### config.mk
export PLATFORM = asap7
export DESIGN_NAME = mem_arbiter
export DESIGN_NICKNAME = d
export VERILOG_FILES = /design/src/rtl/cpu_pkg.sv /design/src/rtl/mem_arbiter.sv
export SDC_FILE = /design/constraint.sdc
export NUM_CORES = 1
export LEC_CHECK = 0
export BUFFER_PORTS_ARGS = -buffer_cell BUFx3_ASAP7_75t_R
export CAP_MARGIN = 20
export CORE_MARGIN = 1.5
export CORE_UTILIZATION = 41
export CORNER = TC
export DETAILED_ROUTE_END_ITERATION = 10
export GPL_TIMING_DRIVEN = 0
export PLACE_DENSITY_LB_ADDON = 0.05
export RECOVER_POWER = 50
export REMOVE_ABC_BUFFERS = 1
export SLEW_MARGIN = 5
export SYNTH_ARGS = -nofsm -noshare
export SYNTH_HDL_FRONTEND = slang
export SYNTH_SLANG_ARGS = --single-unit
### constraint.sdc
# times in ps, capacitances in fF
create_clock -name clk_i -period 310 [get_ports clk_i]
set_input_delay 15.5 -clock clk_i [delete_from_list [all_inputs] [get_ports clk_i]]
set_output_delay 15.5 -clock clk_i [all_outputs]
set_load 10 [all_outputs]
### src/rtl/cpu_pkg.sv
// cpu_pkg: shared arbiter state encoding and grant constants
package cpu_pkg;
  typedef enum logic [1:0] {IDLE, IF_BUSY, DM_BUSY, DONE} arb_state_t;
  localparam logic GRANT_IF = 1'b0;
  localparam logic GRANT_DM = 1'b1;
endpackage

### src/rtl/mem_arbiter.sv
// mem_arbiter: fixed-priority IF/MEM arbiter for a single-port memory with IF starvation guard
module mem_arbiter
  import cpu_pkg::*;
#(
  parameter int ADDR_W     = 32,
  parameter int DATA_W     = 32,
  parameter int STARVE_MAX = 4
) (
  input  logic              clk_i,
  input  logic              rst_i,
  input  logic              if_req_i,
  input  logic [ADDR_W-1:0] if_addr_i,
  output logic [DATA_W-1:0] if_rdata_o,
  output logic              if_ack_o,
  output logic              if_stall_o,
  input  logic              dm_req_i,
  input  logic              dm_we_i,
  input  logic [ADDR_W-1:0] dm_addr_i,
  input  logic [DATA_W-1:0] dm_wdata_i,
  output logic [DATA_W-1:0] dm_rdata_o,
  output logic              dm_ack_o,
  output logic              dm_stall_o,
  output logic              mem_req_o,
  output logic              mem_we_o,
  output logic [ADDR_W-1:0] mem_addr_o,
  output logic [DATA_W-1:0] mem_wdata_o,
  input  logic [DATA_W-1:0] mem_rdata_i,
  input  logic              mem_ack_i
);
  localparam int CW = $clog2(STARVE_MAX + 1);
  localparam logic [CW-1:0] SMAX = CW'(STARVE_MAX);
  arb_state_t state;
  logic grant;
  logic [CW-1:0] starve_cnt;
  logic dm_win;
  assign dm_win     = dm_req_i && (starve_cnt < SMAX);
  assign if_stall_o = if_req_i & ~if_ack_o;
  assign dm_stall_o = dm_req_i & ~dm_ack_o;
  // arbitration FSM with registered memory port, completion data and starvation counter
  always_ff @(posedge clk_i or negedge rst_i) begin
    if (!rst_i) begin
      state       <= IDLE;
      grant       <= GRANT_IF;
      starve_cnt  <= '0;
      if_rdata_o  <= '0;
      if_ack_o    <= 1'b0;
      dm_rdata_o  <= '0;
      dm_ack_o    <= 1'b0;
      mem_req_o   <= 1'b0;
      mem_we_o    <= 1'b0;
      mem_addr_o  <= '0;
      mem_wdata_o <= '0;
    end else begin
      case (state)
        IDLE: begin
          if (dm_win) begin
            grant       <= GRANT_DM;
            mem_req_o   <= 1'b1;
            mem_we_o    <= dm_we_i;
            mem_addr_o  <= dm_addr_i;
            mem_wdata_o <= dm_wdata_i;
            starve_cnt  <= if_req_i ? starve_cnt + 1'b1 : '0;
            state       <= DM_BUSY;
          end else if (if_req_i) begin
            grant       <= GRANT_IF;
            mem_req_o   <= 1'b1;
            mem_we_o    <= 1'b0;
            mem_addr_o  <= if_addr_i;
            mem_wdata_o <= '0;
            starve_cnt  <= '0;
            state       <= IF_BUSY;
          end
        end
        IF_BUSY, DM_BUSY: begin
          if (mem_ack_i) begin
            mem_req_o <= 1'b0;
            state     <= DONE;
            if (grant == GRANT_DM) begin
              dm_rdata_o <= mem_rdata_i;
              dm_ack_o   <= 1'b1;
            end else begin
              if_rdata_o <= mem_rdata_i;
              if_ack_o   <= 1'b1;
            end
          end
        end
        default: begin
          if_ack_o <= 1'b0;
          dm_ack_o <= 1'b0;
          state    <= IDLE;
        end
      endcase
    end
  end
endmodule
**Yosys cells after proc, flatten, opt, wreduce, memory -nomap -nowiden**

Index checks and enable logic that the tools add are counted.

- Bits in registers: 138
- Output and inout port bits: 134
- Logic and storage cells: 61

- $add $sub $neg: 1
- $lt $le $gt $ge: 1
- Equality and inequality tests: 6
- Mux-type cells: 24
- Bitwise gates (word level): 6
- Reduce and logical (&&, ||, !) cells: 12

Operators by type and width:

| operator | number |
|---|---|
| 32-bit 2-to-1 mux | 4 |
| 3-bit AND reduction | 5 |
| 1-bit 2-to-1 mux | 10 |
| 3-bit 2-to-1 mux | 3 |
| 2-bit 2-to-1 mux | 3 |
| 2-bit != test, second input constant | 3 |
| 1-bit one-hot mux with 2 select lines | 3 |
| 1-bit NOT | 4 |
| 2-bit one-hot mux with 2 select lines | 1 |
| 2-bit AND reduction | 2 |
| 2-bit nonzero test | 2 |
| 3-bit by 1-bit adder with 3-bit output, second input constant | 1 |
| 3-bit less-than comparator, second input constant | 1 |
| 3-bit != test, second input constant | 1 |
| 1-bit bitwise AND | 2 |
| 2-bit by 1-bit equality test with 1-bit output, second input constant | 1 |
| 2-bit equality test, second input constant | 1 |
| 2-bit logical NOT | 1 |
| 2-bit OR reduction | 1 |
| 1-bit logical AND | 1 |

**Logic depth before layout (Yosys ltp)**

- Depth in word-level cells: 4
- Mapped depth: 5
- Depth with buffers taken out: 3

**Least setup slack after synthesis**

No wires, ideal clock.

- Kind: register to register
- Start: reg state[0]
- End: reg dm_rdata_o[0]
- Arrival: 209.7 ps
- Required time: 290.7 ps
- Slack: 81.0 ps
- Cell stages (with the launch flop): 6
- Path buffers: 2
- Cells stage by stage: DFFASRHQNx1 > XOR2x2 > BUFx12f > BUFx12f > AND4x1 > AO21x2

- Cells in the longest elaborated chain, start to end: 3

Ends and longest elaborated chain:

| item | RTL line | RTL |
|---|---|---|
| start: declaration | mem_arbiter.sv:32 | `arb_state_t state;` |
| start signal: assignment | mem_arbiter.sv:42 | `state <= IDLE;` |
| start signal: assignment | mem_arbiter.sv:63 | `state <= DM_BUSY;` |
| start signal: assignment | mem_arbiter.sv:71 | `state <= IF_BUSY;` |
| 2-bit by 1-bit equality test with 1-bit output or 2-bit equality test (tied branches) | mem_arbiter.sv:54 | `case (state)` |
| 2-bit OR reduction * | mem_arbiter.sv:54 |  |
| 3-bit AND reduction (no line) * | -- |  |
| end signal: assignment | mem_arbiter.sv:79 | `dm_rdata_o <= mem_rdata_i;` |
| end: declaration | mem_arbiter.sv:20 | `output logic [DATA_W-1:0] dm_rdata_o,` |

Mark *: on every way between the ends. The rest lies on a longest branch, timed or not.
A chain may end at the register's enable or synchronous reset.

**Worst setup path after layout**

- Start: reg state[0]
- End: reg mem_wdata_o[3]

- Cells in the longest elaborated chain, start to end: 2

Ends and longest elaborated chain:

| item | RTL line | RTL |
|---|---|---|
| 2-bit logical NOT | mem_arbiter.sv:54 |  |
| 2-bit AND reduction (no line) | -- |  |
| end signal: assignment | mem_arbiter.sv:61 | `mem_wdata_o <= dm_wdata_i;` |
| end: declaration | mem_arbiter.sv:26 | `output logic [DATA_W-1:0] mem_wdata_o,` |

No other way between the ends.

==> impl_metrics.csv <==
group,metric,value,unit
cells_and_area,antenna_cells,0,
floorplanning,die_w,18.20,microns
critical_path,critPathKind,"register to register",
clock_tree,cts-root-buf,"BUFx4",
cells_and_area,fin_cells,1547,
place,dp_cells,1115,
sta,drv_slew,0,
clock_tree,numCtsBuffers,17,
floorplanning,dieArea,331.2,sq um
routing,drt_first_pass_iters,4,
synth,syn_area,94.71,sq um
critical_path,r2r_setup_slack,-4,ps
floorplanning,rows,55,
synth,yosys.area.top_type,"DFFASRHQNx1",
sta,worstMarginPinSlew,270.0,ps
sta,slew_headroom,15.62,%
synth,yosysSeqAreaShare,55.23,%
place,hpwlAfterDp,1725,microns
floorplanning,fp.dieH,18.20,microns
run,cap_viol_max_count,0,
cells_and_area,syn_to_final_growth,66.44,%
critical_path,slowest_delay,82,ps
cells_and_area,utilization,69.96,%
routing,remaining_drc_errors,0,
clock_tree,clk_path_buf_depth,2,
synth,synth-seq-cells,138,
routing,viasPerCell,6.273,
clock_tree,clock_latency,85,ps
critical_path,cpMaxStageDelayCell,"DFFASRHQNx1",
synth,ys_types,23,
critical_path,worst_ep_required_time,375,ps
power,p_per_area,24800,nW/um^2
critical_path,cp_num_buf_inv,1,
power,vdd_drop_max,9.049,mV
min_path,hold_class,"input port to register",
power,p_seq_share,24.3,%
floorplanning,initial_core_util,42.03,%
routing,wirelength,3107,microns
synth,synth_ff_type,"DFFASRHQNx1",
routing,antenna_left,0,
power,p_int,0.002011,W
routing,vias,9704,
sta,skew,6.281,ps
floorplanning,io_pins,268,
critical_path,worst_setup_path_end_kind,"register",
sta,max_freq,3.181,GHz
grt,overflow,0,
grt,grt_usage,10.50,%
place,post_dp_cell_area,123.0,sq um
critical_path,critPathArrivalTime,379,ps
cells_and_area,final_area,157.6,sq um
synth,synth_common_cells,"139 x INVx1, 138 x DFFASRHQNx1, 94 x AO21x1",
synth,ys.warnings.count,1,
critical_path,critPathLaunchType,"register",
place,portBuffers,267,
sta,period_needed,314.4,ps
clock_tree,h-tree-depth,4,
power,pwr-share-clk,13.2,%
power,leakage,119.8,nW
critical_path,critPathTopFamily,"simple AND/OR/NAND/NOR gates",
synth,async_flop_share,100.0,%
grt,grt_pass1_wl,4382,microns
place,dp_slack,-197.6,ps
clock_tree,clk_pin_slew,15,ps
clock_tree,cts_tree,"built",
critical_path,worst-path-max-fanout,74,
grt,grt_max_degree,75,
grt,grt_pass1_vias,8449,
run_status,violations,"setup timing",
cells_and_area,drive_above_1_share,54.98,%
power,netSwitchingPower,0.001898,W
sta,post-route-period-util,101.4,%
sta,fin_tns_setup,-22.07,ps
critical_path,path_cells,"AND2x6 -> NAND2x2 -> AO32x1 -> BUFx2",
synth,syn_area_per_cell,0.1450,sq um
run_status,outcome,"complete, but fails checks",
routing,wl_per_cell,2.008,microns
routing,first_iter_violations,204,
synth,yosysMostFrequentCell,"INVx1",
cells_and_area,fin_nets,1558,
power,p_comb_share,62.5,%
sta,finalHoldViolCount,0,
sta,layout_setup_ws,-4.377,ps
synth,synth.top_cell.area_share,55.23,%
floorplanning,core_area,225.3,sq um
power,power_switching_share,48.56,%
place,gp_congestion,0.5388,
synth,syn_inst,653,
sta,setup_violations,10,
synth,synth_area_leaders,"DFFASRHQNx1 55%, AO21x1 8.7%, INVx1 6.4%",
clock_tree,clkSinkCount,138,
sequential cells by signal (all words and copies together) (netlist names):
register,cells
mem_we_o,1
mem_wdata_o,32
if_ack_o,1
starve_cnt,3
state,2
mem_addr_o,32
grant,1
if_rdata_o,32
dm_rdata_o,32
mem_req_o,1
dm_ack_o,1
stage by stage:
| step | power, W | hold WS, ps |
|---|---|---|
| after floorplan | 0.002624 | -5.663 |
| after global placement | 0.003177 | 40.85 |
| after detailed placement | 0.003185 | 37.83 |
| after CTS | 0.003860 | -28.96 |
| after global routing | 0.004013 | -0.7911 |
| final | 0.003910 | 3.511 |
placed cells by master (no fill, tap or decap), types with 2 or more instances in the layout:
master,synthesis,routed
AND2x2,7,6
AND3x1,66,66
AND4x1,34,34
AO21x1,94,95
AO21x2,40,40
AO32x1,30,30
AO32x2,4,4
AOI21x1,3,3
BUFx10,0,17
BUFx2,34,426
BUFx3,8,228
BUFx4,0,2
BUFx6f,10,7
BUFx8,0,2
DFFASRHQNx1,138,138
INVx1,139,138
INVx3,0,3
INVx4,0,2
INVx5,0,3
INVx6,0,2
NAND2x2,2,7
NAND3x2,0,2
OA21x2,33,33
OR3x1,2,2
TIEHIx1,1,138
XOR2x2,1,2
routing by layer:
metal	vias up	part of all wire (%)	wire (microns)	global-route usage [%]
M4	151	14	441	5.530
M1	3599	-	-	-
M5	0	4.5	141	3.230
M6	0	0	0	0
M3	760	49	1514	20.81
M2	5194	32	1009	22.02
M7	-	0	0	0
worst min-delay path: cells and delay by family:
family                 cells  cell delay [ps]
AO/OA/AOI/OAI              2               40
buffers and inverters      2               31
AND/OR/NAND/NOR            1               15
area by class of cell:
class                      instances  area [sq um]
multi-input combinational        329         32.69
inverter                         139         6.094
tap                              110         3.208
clock inverter                    11         1.254
tie                              138         6.036
sequential                       138         52.31
timing repair buffer             661         52.05
fill                            1255         67.69
clock buffer                      21         3.995
timing repair:
| action | CTS | global route |
|---|---|---|
| setup endpoints to repair | 136 | 56 |
| gates cloned | 8 | 0 |
| hold buffers | 234 | 144 |
| gates resized for setup | 11 | 0 |
| hold endpoints to repair | 174 | 60 |
| pin swaps | 5 | 3 |
| setup buffers | 5 | 9 |
final timing paths:
path                                           start                         end  cells past startpoint
worst max-delay path            state[0]$_DFFE_PN0P_  mem_wdata_o[3]$_DFFE_PN0P_                      4
worst min-delay path                    dm_addr_i[3]   mem_addr_o[3]$_DFFE_PN0P_                      5
worst max register to register  state[0]$_DFFE_PN0P_  mem_wdata_o[3]$_DFFE_PN0P_                      4
worst min register to register  dm_ack_o$_DFFE_PN0P_        dm_ack_o$_DFFE_PN0P_                      1
max in group asynchronous                      rst_i        state[0]$_DFFE_PN0P_                      7
min in group asynchronous                      rst_i  if_rdata_o[22]$_DFFE_PN0P_                      5
kinds of logic (layout without fill, tap and decap cells):
group           Yosys count  after routing  synth area share, %
flops                   138            138                55.23
xor+xnor                  1              3               0.1693
simple gates            115            120                11.35
other cells               1            138              0.04618
compound gates          205            206                21.34
buf+inv                 193            832                11.87
power groups by stage:
stage	sequential [W]	combinational, W	clock [W]
3_5_place_dp	0.000964	0.00222	0
4_1_cts	0.000955	0.00239	0.000519
5_1_grt	0.000962	0.00252	0.000533
6_report	0.000951	0.00244	0.000515
3_3_place_gp	0.000962	0.00221	0
2_1_floorplan	0.000953	0.00167	0
(Power assumes the default switching activity.)
